<file path="src/rtl/multu_hilo_unit.sv">
// multu_hilo_unit
// Sequential unsigned shift-add multiplier that owns the architectural HI/LO
// registers. MULTU issues through start. The result appears in HI/LO after
// WIDTH iterations. MFHI/MFLO read hi/lo directly. stall freezes the CPU
// while a multiply is in flight and the current instruction depends on it.
//
// Ports
//   clk     system clock, rising edge
//   rst_n   synchronous active-low reset
//   start   MULTU issue strobe (ignored while busy)
//   src_a   multiplicand, sampled when start is accepted
//   src_b   multiplier, sampled when start is accepted
//   mf_req  MFHI/MFLO present this cycle
//   busy    multiplication in progress (registered)
//   done    one-cycle pulse after HI/LO were written (registered)
//   stall   busy & (start | mf_req), combinational
//   hi, lo  upper / lower half of the last completed product
//
// state | meaning
// IDLE  | waiting for start; HI/LO readable
// RUN   | shift-add iterations in progress, cnt = iteration index
module multu_hilo_unit #(
    parameter int WIDTH = 32,
    parameter int CNT_W = 6
) (
    input  logic             clk,
    input  logic             rst_n,
    input  logic             start,
    input  logic [WIDTH-1:0] src_a,
    input  logic [WIDTH-1:0] src_b,
    input  logic             mf_req,
    output logic             busy,
    output logic             done,
    output logic             stall,
    output logic [WIDTH-1:0] hi,
    output logic [WIDTH-1:0] lo
);

    localparam logic IDLE = 1'b0;
    localparam logic RUN  = 1'b1;

    logic               state;
    logic [2*WIDTH-1:0] mcand;
    logic [WIDTH-1:0]   mplier;
    logic [2*WIDTH-1:0] acc;
    logic [CNT_W-1:0]   cnt;
    logic [2*WIDTH-1:0] acc_next;
    logic               last_iter;

    // The accumulation cannot overflow: the product always fits in 2*WIDTH bits.
    assign acc_next  = mplier[0] ? (acc + mcand) : acc;
    assign last_iter = (cnt == CNT_W'(WIDTH - 1));

    assign busy  = (state == RUN);
    assign stall = busy & (start | mf_req);

    always_ff @(posedge clk) begin
        if (!rst_n) begin
            state  <= IDLE;
            mcand  <= '0;
            mplier <= '0;
            acc    <= '0;
            cnt    <= '0;
            hi     <= '0;
            lo     <= '0;
            done   <= 1'b0;
        end else begin
            done <= 1'b0;
            case (state)
                IDLE: begin
                    if (start) begin
                        mcand  <= {{WIDTH{1'b0}}, src_a};
                        mplier <= src_b;
                        acc    <= '0;
                        cnt    <= '0;
                        state  <= RUN;
                    end
                end
                RUN: begin
                    acc    <= acc_next;
                    mcand  <= mcand << 1;
                    mplier <= mplier >> 1;
                    cnt    <= cnt + 1'b1;
                    if (last_iter) begin
                        hi    <= acc_next[2*WIDTH-1:WIDTH];
                        lo    <= acc_next[WIDTH-1:0];
                        done  <= 1'b1;
                        state <= IDLE;
                    end
                end
                default: state <= IDLE;
            endcase
        end
    end

endmodule

</file>
<file path="config.mk">
export PLATFORM = asap7
export DESIGN_NAME = multu_hilo_unit
export DESIGN_NICKNAME = d
export VERILOG_FILES = /design/src/rtl/multu_hilo_unit.sv
export SDC_FILE = /design/constraint.sdc
export NUM_CORES = 1
export LEC_CHECK = 0
export BUFFER_PORTS_ARGS = -buffer_cell BUFx2_ASAP7_75t_R
export CAP_MARGIN = 0
export CORE_ASPECT_RATIO = 0.8
export CORE_MARGIN = 0.5
export CORE_UTILIZATION = 35
export CORNER = BC
export CTS_CLUSTER_SIZE = 8
export DETAILED_ROUTE_END_ITERATION = 7
export PLACE_DENSITY = 0.51
export SLEW_MARGIN = 40
export SYNTH_ARGS = -nofsm -noshare
export SYNTH_HDL_FRONTEND = slang
export SYNTH_SLANG_ARGS = --single-unit
</file>
<file path="constraint.sdc">
# times in ps, capacitances in fF
create_clock -name clk -period 450 [get_ports clk]
set_clock_uncertainty 15 [all_clocks]
set_input_delay 0 -clock clk [delete_from_list [all_inputs] [get_ports clk]]
set_output_delay 0 -clock clk [all_outputs]
set_load 2 [all_outputs]
</file>
# Yosys cells after proc, flatten, opt, wreduce, memory -nomap -nowiden
# Cells that the tools add are included.
# classes
n_bitwise,3
addsub,2
reduce_logical,2
eq_ne,2
muxes,13
# ops
cell,n
$pmux W64 S2,2
$mux W64,3
$add A64 B64 Y64,1
$pmux W32 S2,1
$mux W32,1
$pmux W6 S2,1
$add A6 B1 Y6 const B,1
$eq A6 B5 Y1 const B,1
$mux W6,1
$reduce_and A2 Y1,2
$mux W1,3
$ne A2 B2 Y1 const B,1
$pmux W1 S2,1
$and A1 B1 Y1,1
$not A1 Y1,1
$or A1 B1 Y1,1
# word_totals
output_inout_bits,67
ff_bits,232

# Logic depth before layout (Yosys ltp)
# Gate-level depths: netlist of run 1.
# logic_depth
depth_word,3
mapped_depth,12
mapped_depth_nobuf,12

# Least setup slack after synthesis of run 1
# OpenSTA, ideal clock, no wires.
# synth_timing
path_type,reg-to-reg
start,register mcand[0]
end,register hi[6]
t_arrival_ps,331.0
path_slack_ps,89.1
stages_incl_launch_ff,13
setup_time_ps,14.9
cell_sequence,DFFHQNx1 -> NOR2x1 -> FAx1 -> OA211x2 -> OR5x1 -> AOI211x1 -> OA31x2 -> AO21x2 -> AO21x2 -> AO21x2 -> XNOR2x2 -> AND5x1 -> OR3x2
# synth_between
elab_chain_cells,2
# synth_rtl
element,line,rtl
"start, declared",43,logic [2*WIDTH-1:0] mcand;
"start signal, assigned",72,"mcand <= {{WIDTH{1'b0}}, src_a};"
"start signal, assigned",81,mcand <= mcand << 1;
$add A64 B64 Y64,51,assign acc_next = mplier[0] ? (acc + mcand) : acc;
$mux W64,51,
"end signal, assigned",85,hi <= acc_next[2*WIDTH-1:WIDTH];
"end, declared",35,"output logic [WIDTH-1:0] hi,"
# No other way between the ends.
# A chain may end at the register's enable or synchronous reset.

# Worst setup path in the final report of run 1
# layout_timing
start,register mcand[0]
end,register hi[14]
# The elaborated chain is that of the path after synthesis.

==> run metrics, run 1 <==
clock-pin transition on the worst setup and hold timing paths=between 8 and 9 ps; Final Non-Filler Cells=2,764; Core Rows=about 90; vias per cell=7.87; Initial Utilization=0.354; final net count=2,596; CTS tree=done; DP Cell Count=between 2,000 and 2,500; post-route setup TNS=0 ps; prevailing post-synth register cell=DFFHQNx1; Setup CP Type=reg2reg; Max Cap Viol=0; compound-cell area share of the yosys netlist=0.295; Synth area leader=DFFHQNx1; largest net degree at the start of global routing=111; Critical Path RT=between 400 and 500 ps; cts repair resizes=0; H-tree levels=2; CTS Root Cell=BUFx8; layout cell share with drive strength beyond 1=0.487; adder-cell share of the synthesized area=0.0164; worst hold slack=3.34 ps; warnings from Yosys=1; total power draw=2280 uW; dpl hpwl=5.26 mm; # diodes=0; Total GRT Usage=0.106; Detail Route Antenna Nets=0; CP startpoint kind=flip-flop; Worst setup EP type=flip-flop; first-pass GRT wire length=between 10 and 15 mm; Syn Inst Count=2,170; cell area after layout=about 310 um^2; CORE AREA=approximately 760 um^2; clk buf depth=3; simple-gate share of the synthesized area=0.258; vias in the first global route=19,400; Overflow after GRT=0; Worst-Margin Slew=roughly 160 ps; crit path max fanout=5; die area=approximately 820 um^2; Hold Path Class=in2reg; Clock Latency Late Sink=72 ps; count leader, synth=DFFHQNx1; PortBufs=134; WP data arrival=approximately 430 ps; Max-slew headroom=0.498; Yosys reg bits=approximately 230; cts bufs inserted=34; Fmax=2550 MHz; most instantiated cells after synthesis=DFFHQNx1 (232), BUFx2 (197), NAND2x1 (184); Final Hold Fails=0; ranking of synthesized cells by area=DFFHQNx1 (25%), NAND2x1 (6.0%), BUFx2 (5.3%); synth-to-layout area growth=16.1%; period utilization=0.870; Setup Buffers After CTS=0; combinational family with the most area after synthesis=compound AO/OA/AOI/OAI gates; Leakage=0.210 uW; DR vias=between 20,000 and 25,000; DRC errors left=0; chip height=around 26 um; initial DRC count=436; Post-DP Area=between 200 and 300 um^2; synth unique cells=between 40 and 50; share of the synthesized area in the top cell type=0.252; drt wl/cell=2.69 um; post-synthesis sequential area ratio=0.252; Setup violations, final=0; CTS Hold Bufs=365; clock sink count=232; die width=roughly 32 um; status=completed; mapped cell area=approximately 270 um^2; Pins Over Slew Limit=0; syn avg cell area=0.124 um^2; XOR/XNOR Fraction of Synth Area=0.0975; ys async rst share=0; Power per Cell Area=7300 nW/um^2; IO Count=~140; # fillers=about 3,700; post-synth net total=2,239; drt pass-1 iters=4; fin crit period=between 300 and 400 ps; unrepaired setup endpoints after global routing=no; routed wire length=about 7.4 mm; GP Congestion=0.592; peak supply drop=0.00320 V
==> routing by layer <==
layer	vias up	GRT usage	share of wire	wire, um
M4	165	0.0254	0.081	601
M3	1140	0.208	0.47	3510
M6	0	0	0	0
M2	12200	0.264	0.43	3200
M5	0	0.0160	0.019	141
M1	8282	-	-	-
M7	-	0	0	0
==> sequential cells by signal, indices dropped and copies added, names as in the netlist <==
signal,flops
hi,32
busy,1
cnt,6
mcand,64
acc,64
lo,32
mplier,32
done,1
==> cell usage in the layout, fill, tap and decap left out, types with 56 or more instances in the layout <==
cell,synthesis,final
XNOR2x2,75,75
INVx1,153,150
AOI211x1,74,74
BUFx2,197,507
NAND2x1,184,184
DFFHQNx1,232,230
OA211x2,102,102
OR2x2,66,66
AND4x1,56,56
OR3x1,93,93
AO21x1,86,86
AND3x1,101,101
NOR2x1,78,78
XOR2x2,84,84
AND2x2,121,121
OAI21x1,65,65
OA21x2,128,128
==> path summary, 6_finish.rpt <==
check             slack (ps)  startpoint  cells after the start          to
hold reg to reg           20       hi[4]                      1       hi[4]
hold / removal             3   src_b[16]                      9  mplier[16]
setup reg to reg          58    mcand[0]                     12      hi[14]
setup / recovery          58    mcand[0]                     12      hi[14]
==> critical path: stages (launching register included) <==
cell and delay (ps):
DFFHQNx1 51, NOR2x1 16, FAx1 24, OA211x2 38
OR5x1 47, AOI211x1 19, OA31x2 29, AO21x2 21
AO21x2 24, AO21x1 21, XNOR2x2 24, AND5x1 30
OR3x1 13
==> cells by family after synthesis <==
| logic type | after synthesis |
|---|---|
| simple gates | 757 |
| compound gates | 627 |
| buf+inv | 358 |
| flops | 232 |
| xor+xnor | 163 |
| fa+ha+maj | 33 |
==> report_power, final <==
part / internal [uW] / leakage [uW] / switching, uW
Sequential: 815 / 0.0381 / 44.0
Clock: 668 / 0.0110 / 387
Combinational: 192 / 0.161 / 171
Total: 1680 / 0.210 / 602
==> metrics by stage <==
stage / setup WS (ps) / utilization
detailed placement: 61.6 / 0.359
CTS: 60.1 / 0.409
floorplan: 89.1 / -
global route: 50.4 / 0.410
global placement: 65.8 / 0.358
finish: 58.5 / 0.410
==> layout make-up <==
class	instances	area [um^2]	share of cell area
Tap cell	228	6.65	0.0213
Multi-Input combinational cell	1580	179	0.575
Timing Repair Buffer	526	40.2	0.129
Clock buffer	42	10.8	0.0345
Clock inverter	3	0.671	0.00215
Sequential cell	232	67.7	0.217
Inverter	153	6.77	0.0217
No activity file was read; power rests on OpenSTA's default activity.
==> run 2: changes to the inputs <==
--- a/config.mk
+++ b/config.mk
@@ -13,7 +13,7 @@
 export CORNER = BC
 export CTS_CLUSTER_SIZE = 8
 export DETAILED_ROUTE_END_ITERATION = 7
-export PLACE_DENSITY = 0.51
+export PLACE_DENSITY = 0.53
 export SLEW_MARGIN = 40
 export SYNTH_ARGS = -nofsm -noshare
 export SYNTH_HDL_FRONTEND = slang
==> run 2 against run 1 <==
Net effect:
- sequential share of layout area rose by 0.14 points
- die area did not move
- register-to-register slack got worse by 7 ps
- maximum frequency fell by 1.7%
- largest power group unchanged
==> run metrics, run 2 (synthesis gave the netlist of run 1 again) <==
synth-to-layout area growth=15.3%; crit path max fanout=5; layout cell share with drive strength beyond 1=0.484; Largest regs=acc: 64 flops, mcand: 64 flops; die area=roughly 800 um^2; Core Rows=91; post-place setup slack=a little over 60 ps; clock-pin transition on the worst setup and hold timing paths=8 ps; Initial Utilization=0.354; Final Hold Fails=0; Leakage=0.209 uW; cts repair resizes=0; most frequent cells in the layout=BUFx2 (495), DFFHQNx1 (230), NAND2x1 (184), INVx1 (150), OA21x2 (128); vias per cell=7.90; H-tree levels=2; routed wire length=7.29 mm; register share of total power=0.380; Overflow after GRT=0; GP Congestion=between 0.6 and 0.7; Setup violations, final=0; Hold Path Class=in2reg; final net count=2,581; DR vias=21,700; Setup WS post-layout=51.8 ps; Fmax=2510 MHz; fin crit period=398 ps; Setup CP Type=reg2reg; first-pass GRT wire length=10.9 mm; DRC errors left=0; Worst setup EP type=flip-flop; WP data arrival=441 ps; clock power share=0.464; PortBufs=134; dpl hpwl=5.16 mm; peak supply drop=0.00328 V; CORE AREA=760 um^2; Max Cap Viol=0; Final Util=0.408; Critical Path RT=493 ps; most common cell after layout, fill and taps aside=BUFx2; CTS Hold Bufs=354; Total GRT Usage=0.104; initial DRC count=358; CP startpoint kind=flip-flop; largest net degree at the start of global routing=92; Max-slew headroom=0.407; Setup Buffers After CTS=0; clk buf depth=3; sw frac=0.264; CTS Root Cell=BUFx8; Combinational Power Share=0.156; # fillers=3,712; unrepaired setup endpoints after global routing=no; CTS tree=done; Power per Cell Area=7320 nW/um^2; Pins Over Slew Limit=0; internal power=1670 uW; drt wl/cell=2.65 um; drt pass-1 iters=4; Worst-Margin Slew=190 ps; post-route setup TNS=0 ps; vias in the first global route=19,600; cts bufs inserted=34; NetSw=around 600 uW; period utilization=0.885; die width=32.0 um; status=completed; # diodes=0; Detail Route Antenna Nets=0; chip height=25.8 um; IO Count=approximately 140; Clock Latency Late Sink=73 ps; clock sink count=232
-- run 2: cell count changes in the layout (fill, tap and decap cells not counted), sizes merged --
cell,before,now
BUF,568,553
-- run 2: per-layer routing --
| layer | up-vias | wire (um) | share of wire | track usage |
|---|---|---|---|---|
| M3 | 1042 | 3480 | 0.48 | 0.208 |
| M1 | 8254 | - | - | - |
| M7 | - | 0 | 0 | 0 |
| M2 | 12200 | 3180 | 0.44 | 0.260 |
| M5 | 0 | 144 | 0.020 | 0.0166 |
| M4 | 171 | 490 | 0.067 | 0.0196 |
| M6 | 0 | 0 | 0 | 0 |
-- run 2: area by class of cell --
| type | count | area, um^2 | area share |
|---|---|---|---|
| Multi-Input combinational cell | 1580 | 179 | 0.578 |
| Sequential cell | 232 | 67.7 | 0.218 |
| Inverter | 153 | 6.77 | 0.0218 |
| Timing Repair Buffer | 511 | 38.2 | 0.123 |
| Tap cell | 228 | 6.65 | 0.0214 |
| Clock buffer | 42 | 10.8 | 0.0347 |
| Clock inverter | 3 | 0.671 | 0.00216 |
-- run 2: stage by stage --
step / total power, uW / area [um^2] / hold slack (ps) / std cells
6_report: 2270 / 310 / 4.99 / 2749
5_1_grt: 2330 / 310 / 2.45 / 2749
4_1_cts: 2270 / 310 / 0.0774 / 2748
3_5_place_dp: 1150 / 272 / 7.74 / 2349
3_3_place_gp: 1140 / 272 / 7.71 / 2347
2_1_floorplan: 1120 / 269 / -4.29 / 2170
-- run 2: final timing paths --
kind	end	slack (ps)	depth (start not counted)	startpoint
setup reg to reg	hi[6]	52	12	mcand[0]
hold reg to reg	hi[4]	21	1	hi[4]
hold / removal	cnt[2]	5	7	rst_n
setup / recovery	hi[6]	52	12	mcand[0]
-- run 2: power groups by stage --
stage / Clock [uW] / Sequential, uW / Combinational, uW
6_report: 1050 / 862 / 355
5_1_grt: 1100 / 864 / 369
4_1_cts: 1060 / 862 / 350
3_5_place_dp: 0 / 879 / 268
3_3_place_gp: 0 / 879 / 266
2_1_floorplan: 0 / 842 / 273
-- run 2: critical path: stages, from the launching register on --
cell and delay (ps):
DFFHQNx1 51, NOR2x1 17, FAx1 26, OA211x2 39, OR5x1 46, AOI211x1 20, OA31x2 29, AO21x2 22
AO21x2 24, AO21x2 22, XNOR2x2 23, AND5x1 31, OR3x2 14
==> run 3: changes to the inputs <==
--- a/config.mk
+++ b/config.mk
@@ -14,6 +14,7 @@
 export CTS_CLUSTER_SIZE = 8
 export DETAILED_ROUTE_END_ITERATION = 7
 export PLACE_DENSITY = 0.53
+export RECOVER_POWER = 25
 export SLEW_MARGIN = 40
 export SYNTH_ARGS = -nofsm -noshare
 export SYNTH_HDL_FRONTEND = slang
==> run 3 against run 2 <==
Net effect:
- design area barely moved
- combinational power hardly changed
- largest cell class unchanged
- sequential power about the same
- die area stayed put
- hold slack about the same
==> run metrics, run 3 (synthesis gave the netlist of run 1 again) <==
Max-slew headroom=0.282; Worst-Margin Slew=230 ps; peak supply drop=0.00328 V; Setup CP Type=reg2reg; status=completed; H-tree levels=2; DR vias=21,700; IO Count=135; clock-pin transition on the worst setup and hold timing paths=7 ps; vias in the first global route=19,600; vias per cell=7.90; final net count=around 2,600; Post-DP Area=around 270 um^2; post-route setup TNS=0 ps; Hold Path Origin=rst_n; Initial Utilization=0.354; drt wl/cell=2.65 um; routed wire length=7.29 mm; reg-to-reg startpoint=busy; M4 Resource Use GR=0.0196; M3 Track Usage GR=0.208; Setup Buffers After CTS=0; clock sink count=~230; Reg2Reg Setup Slack=47 ps; Pins Over Slew Limit=0; Max Cap Viol=0; cts bufs inserted=34; largest net degree at the start of global routing=92; most common cell after layout, fill and taps aside=BUFx2; clk buf depth=3; Critical Path RT=approximately 500 ps; Leakage=0.209 uW; CP startpoint kind=flip-flop; layer with the highest usage=M2; worst r2r dst=hi[10]; crit path max fanout=39; period utilization=0.895; die area=825 um^2; CTS Root Cell=BUFx8; Hold Path Class=in2reg; die width=32.0 um; Detail Route Antenna Nets=0; worst hold slack=4.99 ps; Final Hold Fails=0; DRC errors left=0; Worst setup EP type=flip-flop; dpl hpwl=a little over 5 mm; PortBufs=134; worst reg2reg path depth=7; layout cell share with drive strength beyond 1=0.484; Core Rows=91; first-pass GRT wire length=10.9 mm; WP data arrival=~450 ps; most frequent cells in the layout=BUFx2 (496), DFFHQNx1 (231), NAND2x1 (184), INVx1 (151), OA21x2 (128); CTS tree=done; Worst Hold Depth=7; Clock Latency Late Sink=roughly 73 ps; synth-to-layout area growth=15.3%; Setup violations, final=0; Total GRT Usage=0.104; # diodes=0; Overflow after GRT=0; Fmax=2480 MHz; unrepaired setup endpoints after global routing=no; Hold EP=cnt[2]; fin crit period=approximately 400 ps; Largest regs=acc: 64 flops, mcand: 64 flops; cell area after layout=310 um^2; GP Congestion=0.608; CORE AREA=760 um^2; drt pass-1 iters=4; initial DRC count=about 360; Power per Cell Area=7330 nW/um^2; M2 Use GR=0.260; chip height=25.8 um
[run 3: cell types whose count changed in the layout (fill, tap and decap cells not counted)]
cell / change
DFFHQNx3: -1
BUFx3: -1
INVx3: -1
INVx1: +1
DFFHQNx1: +1
BUFx2: +1
[run 3: routing by layer]
metal	vias up	routed length (um)
M7	-	0
M3	1042	3480
M1	8254	-
M5	0	144
M4	171	490
M2	12200	3180
M6	0	0
[run 3: final cells by class]
cell class | instances | area (um^2)
Clock inverter | 3 | 0.671
Sequential cell | 232 | 67.7
Clock buffer | 42 | 10.8
Fill cell | 3714 | 450
Tap cell | 228 | 6.65
Timing Repair Buffer | 511 | 38.2
Inverter | 153 | 6.74
Multi-Input combinational cell | 1580 | 179
[run 3: worst max path at each step]
stage | from | end | slack [ps] | depth (start not counted)
global route | busy | acc[25] | 32 | 6
global placement | mcand[0] | hi[6] | 64 | 12
detailed placement | mcand[0] | hi[6] | 61 | 12
CTS | mcand[0] | hi[6] | 59 | 12
finish | busy | hi[10] | 47 | 7
floorplan | mcand[0] | hi[6] | 89 | 12
[run 3: repair_timing]
| action | in CTS | in global routing |
|---|---|---|
| hold buffers | 354 | 0 |
| setup endpoints to repair | 0 | 0 |
| endpoints found under the hold margin | 135 | 0 |
| gates resized for setup | 0 | 0 |
[run 3: critical path, stage by stage, from the launching register on]
cell      delay [ps]
DFFHQNx1          96
OR4x1             54
OR2x2             25
OR3x1             53
OR2x2             31
INVx1             59
AND2x2            30
AO221x1           18
[run 3: where the power goes]
group	internal, uW	total [uW]	switching, uW
Sequential	815	862	46.5
Clock	667	1050	386
Combinational	190	356	167
Total	1670	2270	599
[run 3: through the flow]
stage / instances / worst slack [ps] / total power [uW] / util
6_report: 2749 / 47.4 / 2270 / 0.408
2_1_floorplan: 2170 / 89.1 / 1120 / -
4_1_cts: 2748 / 58.5 / 2270 / 0.407
3_5_place_dp: 2349 / 61.0 / 1150 / 0.358
5_1_grt: 2749 / 32.3 / 2330 / 0.408
3_3_place_gp: 2347 / 64.2 / 1140 / 0.358
